==> config.mk <==
export PLATFORM = ihp-sg13g2
export DESIGN_NAME = wb_cmd_master
export DESIGN_NICKNAME = d
export VERILOG_FILES = /design/src/rtl/wb_cmd_master.sv
export SDC_FILE = /design/constraint.sdc
export NUM_CORES = 1
export LEC_CHECK = 0
export ABC_AREA = 1
export BUFFER_PORTS_ARGS = -buffer_cell sg13g2_buf_2
export CORE_MARGIN = 25
export CORE_UTILIZATION = 48
export DETAILED_ROUTE_END_ITERATION = 8
export GPL_TIMING_DRIVEN = 0
export PLACE_DENSITY = 0.8
export REMOVE_ABC_BUFFERS = 1
export SLEW_MARGIN = 10
export SYNTH_ARGS = -nofsm -noshare
export SYNTH_HDL_FRONTEND = slang
export SYNTH_SLANG_ARGS = --single-unit
==> constraint.sdc <==
create_clock -name wb_clk_i -period 0.9 [get_ports wb_clk_i]
set_input_delay 0.09 -clock wb_clk_i [delete_from_list [all_inputs] [get_ports wb_clk_i]]
set_output_delay 0.09 -clock wb_clk_i [all_outputs]
set_load 0.01 [all_outputs]
==> src/rtl/wb_cmd_master.sv <==
`default_nettype none
// ==========================================================================
// wb_cmd_master : valid/ready command port to Wishbone classic master, Rev 1.0
// Optional feature: define WB_CMD_MASTER_TIMEOUT_EN for the BUS-state timeout.
// ==========================================================================
module wb_cmd_master #(
  parameter int AW      = 2,
  parameter int DW      = 8,
  parameter int TIMEOUT = 15
) (
  input  logic          wb_clk_i,
  input  logic          wb_rst_i,
  input  logic          cmd_valid_i,
  output logic          cmd_ready_o,
  input  logic          cmd_we_i,
  input  logic [AW-1:0] cmd_adr_i,
  input  logic [DW-1:0] cmd_dat_i,
  output logic          rsp_valid_o,
  input  logic          rsp_ready_i,
  output logic [DW-1:0] rsp_dat_o,
  output logic          rsp_err_o,
  output logic [AW-1:0] wb_adr_o,
  output logic [DW-1:0] wb_dat_o,
  output logic          wb_we_o,
  output logic          wb_stb_o,
  output logic          wb_cyc_o,
  input  logic [DW-1:0] wb_dat_i,
  input  logic          wb_ack_i
);

  typedef enum logic [1:0] {
    IDLE = 2'd0,
    BUS  = 2'd1,
    RESP = 2'd2
  } state_t;

  state_t        state, state_nxt;
  logic          cmd_ready_nxt;
  logic          rsp_valid_nxt;
  logic [DW-1:0] rsp_dat_nxt;
  logic          cyc_nxt;
  logic [AW-1:0] wb_adr_nxt;
  logic [DW-1:0] wb_dat_nxt;
  logic          wb_we_nxt;

  if (TIMEOUT < 1 || TIMEOUT > 255) begin : g_timeout_range
    $error("wb_cmd_master: TIMEOUT must be within 1..255");
  end

`ifdef WB_CMD_MASTER_TIMEOUT_EN
  localparam logic [7:0] TO_LAST = 8'(TIMEOUT - 1);
  logic [7:0] to_cnt, to_cnt_nxt;
  logic       rsp_err_nxt;
`endif

  always_comb begin
    state_nxt     = state;
    rsp_valid_nxt = rsp_valid_o;
    rsp_dat_nxt   = rsp_dat_o;
    cyc_nxt       = wb_cyc_o;
    wb_adr_nxt    = wb_adr_o;
    wb_dat_nxt    = wb_dat_o;
    wb_we_nxt     = wb_we_o;
`ifdef WB_CMD_MASTER_TIMEOUT_EN
    rsp_err_nxt   = rsp_err_o;
    to_cnt_nxt    = to_cnt;
`endif
    case (state)
      IDLE: begin
        if (cmd_valid_i && cmd_ready_o) begin
          wb_adr_nxt = cmd_adr_i;
          wb_dat_nxt = cmd_dat_i;
          wb_we_nxt  = cmd_we_i;
          cyc_nxt    = 1'b1;
          state_nxt  = BUS;
`ifdef WB_CMD_MASTER_TIMEOUT_EN
          to_cnt_nxt = 8'd0;
`endif
        end
      end
      BUS: begin
        // Ack beats the timeout when both land on the same edge.
        if (wb_ack_i) begin
          rsp_dat_nxt   = wb_we_o ? '0 : wb_dat_i;
          rsp_valid_nxt = 1'b1;
          cyc_nxt       = 1'b0;
          state_nxt     = RESP;
`ifdef WB_CMD_MASTER_TIMEOUT_EN
          rsp_err_nxt   = 1'b0;
`endif
        end
`ifdef WB_CMD_MASTER_TIMEOUT_EN
        else if (to_cnt == TO_LAST) begin
          rsp_dat_nxt   = '0;
          rsp_err_nxt   = 1'b1;
          rsp_valid_nxt = 1'b1;
          cyc_nxt       = 1'b0;
          state_nxt     = RESP;
        end else begin
          to_cnt_nxt = to_cnt + 8'd1;
        end
`endif
      end
      RESP: begin
        if (rsp_ready_i) begin
          rsp_valid_nxt = 1'b0;
          state_nxt     = IDLE;
        end
      end
      default: state_nxt = IDLE;
    endcase
    cmd_ready_nxt = (state_nxt == IDLE);
  end

  always_ff @(posedge wb_clk_i or posedge wb_rst_i) begin
    if (wb_rst_i) begin
      state       <= IDLE;
      cmd_ready_o <= 1'b0;
      rsp_valid_o <= 1'b0;
      rsp_dat_o   <= '0;
      wb_cyc_o    <= 1'b0;
      wb_stb_o    <= 1'b0;
      wb_adr_o    <= '0;
      wb_dat_o    <= '0;
      wb_we_o     <= 1'b0;
    end else begin
      state       <= state_nxt;
      cmd_ready_o <= cmd_ready_nxt;
      rsp_valid_o <= rsp_valid_nxt;
      rsp_dat_o   <= rsp_dat_nxt;
      wb_cyc_o    <= cyc_nxt;
      wb_stb_o    <= cyc_nxt;
      wb_adr_o    <= wb_adr_nxt;
      wb_dat_o    <= wb_dat_nxt;
      wb_we_o     <= wb_we_nxt;
    end
  end

`ifdef WB_CMD_MASTER_TIMEOUT_EN
  always_ff @(posedge wb_clk_i or posedge wb_rst_i) begin
    if (wb_rst_i) begin
      to_cnt    <= 8'd0;
      rsp_err_o <= 1'b0;
    end else begin
      to_cnt    <= to_cnt_nxt;
      rsp_err_o <= rsp_err_nxt;
    end
  end
`else
  assign rsp_err_o = 1'b0;
`endif

endmodule
`default_nettype wire

# Word-level counts from Yosys, hierarchy flattened
# Index checks and enable logic that the tools add are counted.
[word_totals]
register_bits = 24
in_bits = 24
word_cells = 33
[op_classes]
n_eq_ne = 5
muxes = 11
n_reduce_logical = 9
[ops]
columns = ["operator", "count"]
rows = [
  ["8-bit two-way mux", 1],
  ["2-bit two-way mux", 3],
  ["2-bit inequality test (second input constant)", 3],
  ["2-bit one-hot mux with 3 select lines", 1],
  ["3-bit AND reduction", 2],
  ["2-bit logical NOT", 2],
  ["1-bit two-way mux", 4],
  ["1-bit one-hot mux with 2 select lines", 2],
  ["2-bit AND reduction", 2],
  ["2-bit nonzero test", 2],
  ["2-bit by 1-bit == test with 1-bit output (second input constant)", 1],
  ["2-bit == test (second input constant)", 1],
  ["1-bit logical AND", 1],
]

# Depth between registers and ports, before layout
# Gate-level depths: netlist of the first run.
[logic_depth]
ltp_word = 4
mapped_depth = 6
ltp_nobuf = 5

# Worst setup path before layout of the first run
# Ideal clock, no wire load.
[synth_path]
path_kind = "register to register"
startpoint = "register state[1]"
endpoint = "register rsp_dat_o[0]"
arrival_ns = 0.538
setup_slack_ns = 0.243
path_stages_with_launch = 6
synth_period_minus_slack_ns = 0.657
path_cell_list = "dfrbpq_1 inv_2 nand3_1 buf_4 nand2_1 nand2_1"
[synth_via]
elab_chain_len = 2
[synth_rtl]
columns = ["element", "line", "source"]
rows = [
  ["from (decl)", "37", "state_t state, state_nxt;"],
  ["from (signal assigned)", "127", "state <= state_nxt;"],
  ["2-bit by 1-bit == test with 1-bit output", "68", "case (state)"],
  ["2-bit AND reduction (no line)", "n/a", ""],
  ["to (signal assigned)", "130", "rsp_dat_o <= rsp_dat_nxt;"],
  ["to (decl)", "20", "output logic [DW-1:0] rsp_dat_o,"],
]
# Every way passes these cells.
# A chain may end at the register's enable or synchronous reset.

# Final worst setup path of the first run
[layout_path]
startpoint = "register state[1]"
endpoint = "register wb_dat_o[2]"
[layout_via]
elab_chain_len = 2
[layout_rtl]
columns = ["element", "line", "source"]
rows = [
  ["2-bit logical NOT", "68", ""],
  ["2-bit AND reduction (no line)", "n/a", ""],
  ["to (signal assigned)", "134", "wb_dat_o <= wb_dat_nxt;"],
  ["to (decl)", "23", "output logic [DW-1:0] wb_dat_o,"],
]
# Every way passes these cells.

==> metrics.json, run 1 <==
{
  "drv.max_cap_violation_count": {"value": 0},
  "antenna_found_initial": {"value": 0},
  "clk_path_buf_depth": {"value": 2},
  "final.setup.tns": {"value": 0, "unit": "ns"},
  "combined_area_of_the_multi_input_logic_cells": {"value": 622, "unit": "um^2"},
  "grt_start_max_net_pins": {"value": 9},
  "preCtsSetupSlack": {"value": -0.0371, "unit": "ns"},
  "grt.overflow.total": {"value": 0},
  "cts_hold_repair.buffers": {"value": 0},
  "syn_inst": {"value": 118},
  "layout.core_utilization": {"value": 0.642},
  "post_synth_main_area_contributors": {"value": "dfrbpq_1 61%, nand2_1 20%, nand3_1 7.1%"},
  "clkSinkCount": {"value": 24},
  "ys_ff_latch": {"value": 24},
  "first_global_vias": {"value": 966},
  "place_area": {"value": 2360, "unit": "um^2"},
  "detail_route.iter0.violations": {"value": 41},
  "final.setup.worst_slack": {"value": 0.0780, "unit": "ns"},
  "numCtsBuffers": {"value": 5},
  "grt_usage": {"value": 0.0498},
  "wirelength": {"value": 4370, "unit": "um"},
  "worst_ir_drop_vdd": {"value": 16.5, "unit": "mV"},
  "yosys.cell_types.count": {"value": 13},
  "avgSynthCellArea": {"value": 16.2, "unit": "um^2"},
  "dieHeight": {"value": 113, "unit": "um"},
  "worstPathRequired": {"value": 0.99, "unit": "ns"},
  "cp_data_arrival_time": {"value": 0.91, "unit": "ns"},
  "num_io_pins": {"value": 48},
  "detail_route.first_pass.iterations": {"value": 4},
  "clk_latency_worst_skew_pair": {"value": 0.20, "unit": "ns"},
  "crit_fanout": {"value": 8},
  "period_needed": {"value": 0.822, "unit": "ns"},
  "timing_worst_slew_pin_value": {"value": 0.245, "unit": "ns"},
  "max-slew-margin-rel": {"value": 0.902},
  "ant_nets": {"value": 0},
  "port-buffer-count": {"value": 46},
  "fillers": {"value": 202},
  "yosysSeqAreaShare": {"value": 0.614},
  "post-route-cell-area": {"value": 2420, "unit": "um^2"},
  "diodes": {"value": 0},
  "cp-end-kind": {"value": "flop"},
  "row_count": {"value": 16},
  "tritoncts_clock_tree": {"value": "built"},
  "routedWlPerCell": {"value": 25.0, "unit": "um"},
  "layout_worst_path_cycle_share": {"value": 0.913},
  "number_of_endpoints_with_negative_hold_slack_in_the_final_report": {"value": 0},
  "vias_cell": {"value": 5.12},
  "place.gp.congestion": {"value": 0.558},
  "grt_pass1_wl": {"value": 6660, "unit": "um"},
  "report.final.setup_viol": {"value": 0},
  "post-synth-top-area-fraction": {"value": 0.614},
  "fp.dieW": {"value": 113, "unit": "um"},
  "criticalPathCategory": {"value": "reg2reg"},
  "worst_clock_skew": {"value": 0.00521, "unit": "ns"},
  "outcome": {"value": "finished clean"},
  "leakage": {"value": 97.5, "unit": "nW"},
  "floorplan.tapcells": {"value": 0},
  "final_layout_size_suffix_gt1_frac": {"value": 0.337},
  "drt_drc_violations_left": {"value": 0},
  "postCtsSetupBuffers": {"value": 0},
  "die_area": {"value": 12800, "unit": "um^2"},
  "count_of_final_max_slew_check_failures": {"value": 0},
  "synthesis_to_finish_area_growth": {"value": 26.4, "unit": "%"},
  "worst_setup_hold_path_clk_slew": {"value": 0.06, "unit": "ns"},
  "dr_total_vias": {"value": 896},
  "ctsRootBufferMaster": {"value": "buf_2"},
  "holdCritPathClass": {"value": "in2reg"},
  "placeableCoreArea": {"value": 3770, "unit": "um^2"},
  "fanout_violations": {"value": 0},
  "critical_path.startpoint_type": {"value": "flop"},
  "register_area": {"value": 1180, "unit": "um^2"},
  "place_hpwl": {"value": 3670, "unit": "um"},
  "total_of_warnings_raised_by_yosys": {"value": 1},
  "ctsHtreeMaxLevel": {"value": 2},
  "yosys.area.top_type": {"value": "dfrbpq_1"},
  "initial_utilization": {"value": 0.508},
  "synth.cell_area": {"value": 1920, "unit": "um^2"},
  "grt_setup_unrepaired": {"value": "false"},
  "power_density": {"value": 1580, "unit": "nW/um^2"},
  "fmax": {"value": 1.22, "unit": "GHz"},
  "final_net_count": {"value": 201}
}
registers in the layout, indices dropped and copies added, names as in the netlist:
| name | count |
|---|---|
| rsp_dat_o | 8 |
| state | 2 |
| wb_we_o | 1 |
| wb_adr_o | 2 |
| cmd_ready_o | 1 |
| wb_cyc_o | 1 |
| wb_dat_o | 8 |
| rsp_valid_o | 1 |
timing repair:
| item | CTS | global route |
|---|---|---|
| gates resized for setup | 2 | 4 |
| endpoints found under the setup margin | 9 | 22 |
| cloned | 0 | 0 |
cell usage after synthesis:
library cell / count
buf_4: 2
buf_1: 3
nand3_1: 15
nor2_2: 1
buf_2: 2
tielo: 1
nand2_2: 1
nor2b_1: 8
nand2_1: 53
inv_2: 2
dfrbpq_1: 24
nor2_1: 1
inv_1: 5
report_power, final:
| group | internal, mW | switching (mW) |
|---|---|---|
| logic | 0.532 | 0.655 |
| clock network | 0.111 | 0.210 |
| registers | 2.13 | 0.177 |
layout make-up:
class                   instances  area share
multi-input cells              79       0.257
flip-flops and latches         24       0.485
repair buffers                 59       0.219
clock buffers                   5      0.0187
tie cells                       1     0.00300
inverters                       7      0.0172
routing by layer:
| metal | global-route usage | share of wire | wire length (um) | up-vias |
|---|---|---|---|---|
| Metal5 | 0 | 0 | 0 | - |
| Metal4 | 0 | 0.0053 | 23 | 0 |
| Metal3 | 0.0811 | 0.49 | 2150 | 6 |
| Metal2 | 0.123 | 0.50 | 2200 | 396 |
| Metal1 | - | - | - | 494 |
layout by cell type, fill, tap and decap left out, drive strengths merged:
| cell | count |
|---|---|
| nor2b | 8 |
| nand3 | 15 |
| buf | 64 |
| nand2 | 54 |
| inv | 7 |
| tielo | 1 |
| nor2 | 2 |
| dfrbpq | 24 |
kinds of logic (layout without fill, tap and decap cells):
kind of cell           Yosys count  in the layout  share of synthesized area
AND/OR/NAND/NOR                 79             79                      0.325
buffers and inverters           14             71                     0.0578
other                            1              1                    0.00379
flip-flops                      24             24                      0.614
per-stage QoR:
stage / power [mW] / hold WS (ns) / cells
5_1_grt: 4.05 / 0.0366 / 175
3_5_place_dp: 3.52 / 0.272 / 170
3_3_place_gp: 3.38 / 0.265 / 157
2_1_floorplan: 2.85 / 0.199 / 111
6_report: 3.82 / 0.0590 / 175
4_1_cts: 3.84 / 0.0483 / 175
path summary, 6_finish.rpt:
check                                   from      endpoint  slack [ns]  depth (start not counted)
worst max-delay path                state[1]   wb_dat_o[2]        0.08                          6
worst min-delay path            cmd_dat_i[4]   wb_dat_o[4]        0.06                          3
worst max register to register      state[1]   wb_dat_o[2]        0.08                          6
worst min register to register   wb_adr_o[0]   wb_adr_o[0]        0.29                          2
max in group asynchronous           wb_rst_i   wb_adr_o[0]        0.35                          4
min in group asynchronous           wb_rst_i  rsp_dat_o[7]        0.23                          3
critical path, stage by stage (launching register included):
cell and delay, ns:
dfrbpq_1 0.22, nor2_2 0.09, buf_4 0.13, nand2_2 0.06
buf_2 0.12, nand2_1 0.04, nand2_1 0.04
Power figures use the tool's default switching activity.
==> run 2: changes to the inputs <==
--- a/config.mk
+++ b/config.mk
@@ -5,13 +5,12 @@
 export SDC_FILE = /design/constraint.sdc
 export NUM_CORES = 1
 export LEC_CHECK = 0
-export ABC_AREA = 1
 export BUFFER_PORTS_ARGS = -buffer_cell sg13g2_buf_2
 export CORE_MARGIN = 25
-export CORE_UTILIZATION = 48
+export CORE_UTILIZATION = 47
 export DETAILED_ROUTE_END_ITERATION = 8
 export GPL_TIMING_DRIVEN = 0
-export PLACE_DENSITY = 0.8
+export PLACE_DENSITY = 0.79
 export REMOVE_ABC_BUFFERS = 1
 export SLEW_MARGIN = 10
 export SYNTH_ARGS = -nofsm -noshare
==> run 2 against run 1 <==
- combinational power increased by 3%
- design area shrank 2.0%
- largest power group unchanged
- highest routed layer unchanged
- fmax fell by 3.3%
- core utilization down 1.3 points
- first-iteration DRC count up 9.8%
==> metrics.json, run 2 <==
{
  "total_of_warnings_raised_by_yosys": {"value": 1},
  "port-buffer-count": {"value": 46},
  "final_layout_size_suffix_gt1_frac": {"value": 0.448},
  "num_io_pins": {"value": 48},
  "die_area": {"value": 12800, "unit": "um^2"},
  "internal-power": {"value": 2.91, "unit": "mW"},
  "drt_drc_violations_left": {"value": 0},
  "place_hpwl": {"value": 3320, "unit": "um"},
  "initial_utilization": {"value": 0.493},
  "grt_setup_unrepaired": {"value": "true"},
  "critical_path.startpoint_type": {"value": "flop"},
  "worst_setup_hold_path_clk_slew": {"value": 0.07, "unit": "ns"},
  "fraction_of_the_mapped_netlist_area_in_compound_gates": {"value": 0.0731},
  "layout_common_cells": {"value": "54 x buf_2, 22 x dfrbpq_1, 14 x o21ai_1, 11 x nand2b_1, 9 x mux2_1"},
  "post-route-cell-area": {"value": 2370, "unit": "um^2"},
  "numCtsBuffers": {"value": 5},
  "layout.core_utilization": {"value": 0.629},
  "final_common_cell": {"value": "buf_2"},
  "power_density": {"value": 1610, "unit": "nW/um^2"},
  "layout_worst_path_cycle_share": {"value": 0.944},
  "final_net_count": {"value": 169},
  "routedWlPerCell": {"value": 28.2, "unit": "um"},
  "period_needed": {"value": 0.850, "unit": "ns"},
  "switching_power": {"value": 0.911, "unit": "mW"},
  "detail_route.iter0.violations": {"value": 45},
  "holdCritPathClass": {"value": "in2reg"},
  "fp.dieW": {"value": 113, "unit": "um"},
  "cp_data_arrival_time": {"value": 0.93, "unit": "ns"},
  "sequentialPowerShare": {"value": 0.595},
  "combPwrFrac": {"value": 0.323},
  "cp-end-kind": {"value": "flop"},
  "library_cell_with_the_highest_instance_count_after_synthesis": {"value": "dfrbpq_1"},
  "worst_ir_drop_vdd": {"value": 17.8, "unit": "mV"},
  "criticalPathCategory": {"value": "reg2reg"},
  "antenna_found_initial": {"value": 0},
  "fillers": {"value": 190},
  "avgSynthCellArea": {"value": 21.9, "unit": "um^2"},
  "grt_usage": {"value": 0.0457},
  "place_area": {"value": 2270, "unit": "um^2"},
  "yosys.cell_types.count": {"value": 17},
  "fanout_violations": {"value": 0},
  "syn_inst": {"value": 85},
  "synth_common_cells": {"value": "24 x dfrbpq_1, 14 x o21ai_1, 11 x nand2b_1"},
  "fmax": {"value": 1.18, "unit": "GHz"},
  "clk_path_buf_depth": {"value": 2},
  "power.clock.fraction": {"value": 0.082},
  "grt.overflow.total": {"value": 0},
  "synth_comb_area_leader": {"value": "multiplexers"},
  "first_global_vias": {"value": 832},
  "place.gp.congestion": {"value": 0.548},
  "post-layout-total-power": {"value": 3.82, "unit": "mW"},
  "vias_cell": {"value": 5.35},
  "dr_total_vias": {"value": 765},
  "leakage": {"value": 104, "unit": "nW"},
  "count_of_final_max_slew_check_failures": {"value": 0},
  "reg.largest.list": {"value": "rsp_dat_o: 8 flops, wb_dat_o: 8 flops"},
  "synthSimpleGateAreaFrac": {"value": 0.117},
  "preCtsSetupSlack": {"value": -0.244, "unit": "ns"},
  "detail_route.first_pass.iterations": {"value": 4},
  "timing_worst_slew_pin_value": {"value": 0.227, "unit": "ns"},
  "dieHeight": {"value": 113, "unit": "um"},
  "drv.max_cap_violation_count": {"value": 0},
  "row_count": {"value": 16},
  "clkSinkCount": {"value": 24},
  "worstPathRequired": {"value": 0.98, "unit": "ns"},
  "placeableCoreArea": {"value": 3770, "unit": "um^2"},
  "diodes": {"value": 0},
  "crit_fanout": {"value": 4},
  "synthesis_to_finish_area_growth": {"value": 27.5, "unit": "%"},
  "synth.cell_area": {"value": 1860, "unit": "um^2"},
  "ctsHtreeMaxLevel": {"value": 2},
  "worst_clock_skew": {"value": 0.00434, "unit": "ns"},
  "report.final.setup_viol": {"value": 0},
  "cts_hold_repair.buffers": {"value": 0},
  "yosysSeqAreaShare": {"value": 0.632},
  "p_sw_frac": {"value": 0.238},
  "floorplan.tapcells": {"value": 0},
  "max-slew-margin-rel": {"value": 0.909},
  "synth_flop_cell": {"value": "dfrbpq_1"},
  "synth_xor_xnor_area_share": {"value": 0},
  "clk_latency_worst_skew_pair": {"value": 0.19, "unit": "ns"},
  "outcome": {"value": "finished clean"},
  "post_synth_main_area_contributors": {"value": "dfrbpq_1 63%, mux2_1 8.8%, o21ai_1 6.8%"},
  "ant_nets": {"value": 0},
  "tritoncts_clock_tree": {"value": "built"},
  "post-synth-top-area-fraction": {"value": 0.632},
  "synth_mux_area_frac": {"value": 0.120},
  "number_of_endpoints_with_negative_hold_slack_in_the_final_report": {"value": 0},
  "yosys.area.top_type": {"value": "dfrbpq_1"},
  "ctsRootBufferMaster": {"value": "buf_2"},
  "ys_ff_latch": {"value": 24},
  "grt_pass1_wl": {"value": 6030, "unit": "um"},
  "grt_start_max_net_pins": {"value": 9},
  "wirelength": {"value": 4040, "unit": "um"},
  "final.setup.worst_slack": {"value": 0.0500, "unit": "ns"}
}
[run 2: final cells by class]
cell class,count,area (um^2),area share
flip-flops and latches,24,1180,0.497
multi-input cells,51,577,0.243
repair buffers,59,548,0.231
clock buffers,5,45.4,0.0191
inverters,3,16.3,0.00688
tie cells,1,7.26,0.00306
[run 2: kinds of logic (layout without fill, tap and decap cells)]
group | after synthesis | in the layout
buffers and inverters | 9 | 67
other | 1 | 1
muxes | 12 | 12
AOI/OAI and AO/OA | 15 | 15
DFF | 24 | 24
and+or+nand+nor | 24 | 24
[run 2: worst paths after layout]
check                      depth (start not counted)            to    startpoint  slack [ns]
min                                                2      state[1]   rsp_ready_i        0.06
max in group asynchronous                          4   wb_dat_o[5]      wb_rst_i        0.35
min reg2reg                                        2  rsp_dat_o[4]  rsp_dat_o[4]        0.29
min in group asynchronous                          3      state[1]      wb_rst_i        0.25
max                                                4   wb_dat_o[6]   cmd_ready_o        0.05
max reg2reg                                        4   wb_dat_o[6]   cmd_ready_o        0.05
[run 2: power by group through the flow]
stage	clock, mW	sequential [mW]	combinational, mW
floorplan	0	2.38	0.516
global placement	0	2.32	1.07
detailed placement	0	2.29	1.20
CTS	0.327	2.27	1.21
global route	0.361	2.32	1.36
finish	0.314	2.27	1.23
[run 2: critical path, cell delays in order (launching register included)]
cell	delay, ns
dfrbpq_1	0.21
nand2_2	0.08
nor3_2	0.13
buf_2	0.15
mux2_1	0.16
[run 2: what timing repair did]
item / 4_1_cts / 5_1_grt
setup buffers: 2 / 1
hold endpoints to repair: 0 / 0
setup endpoints to repair: 16 / 20
gates resized for setup: 4 / 7
pin swaps: 1 / 2
[run 2: routing by layer]
metal	up-vias	GRT usage	wire length, um
Metal1	417	-	-
Metal4	0	0	14
Metal5	-	0	0
Metal2	343	0.103	1900
Metal3	5	0.0823	2120
[run 2: metrics by stage]
stage	hold slack [ns]	setup TNS [ns]	cells
floorplan	0.171	-0.832	79
CTS	0.0506	0	142
global placement	0.257	-3.57	125
global route	0.0397	-0.107	143
detailed placement	0.268	-1.59	135
finish	0.0595	0	143
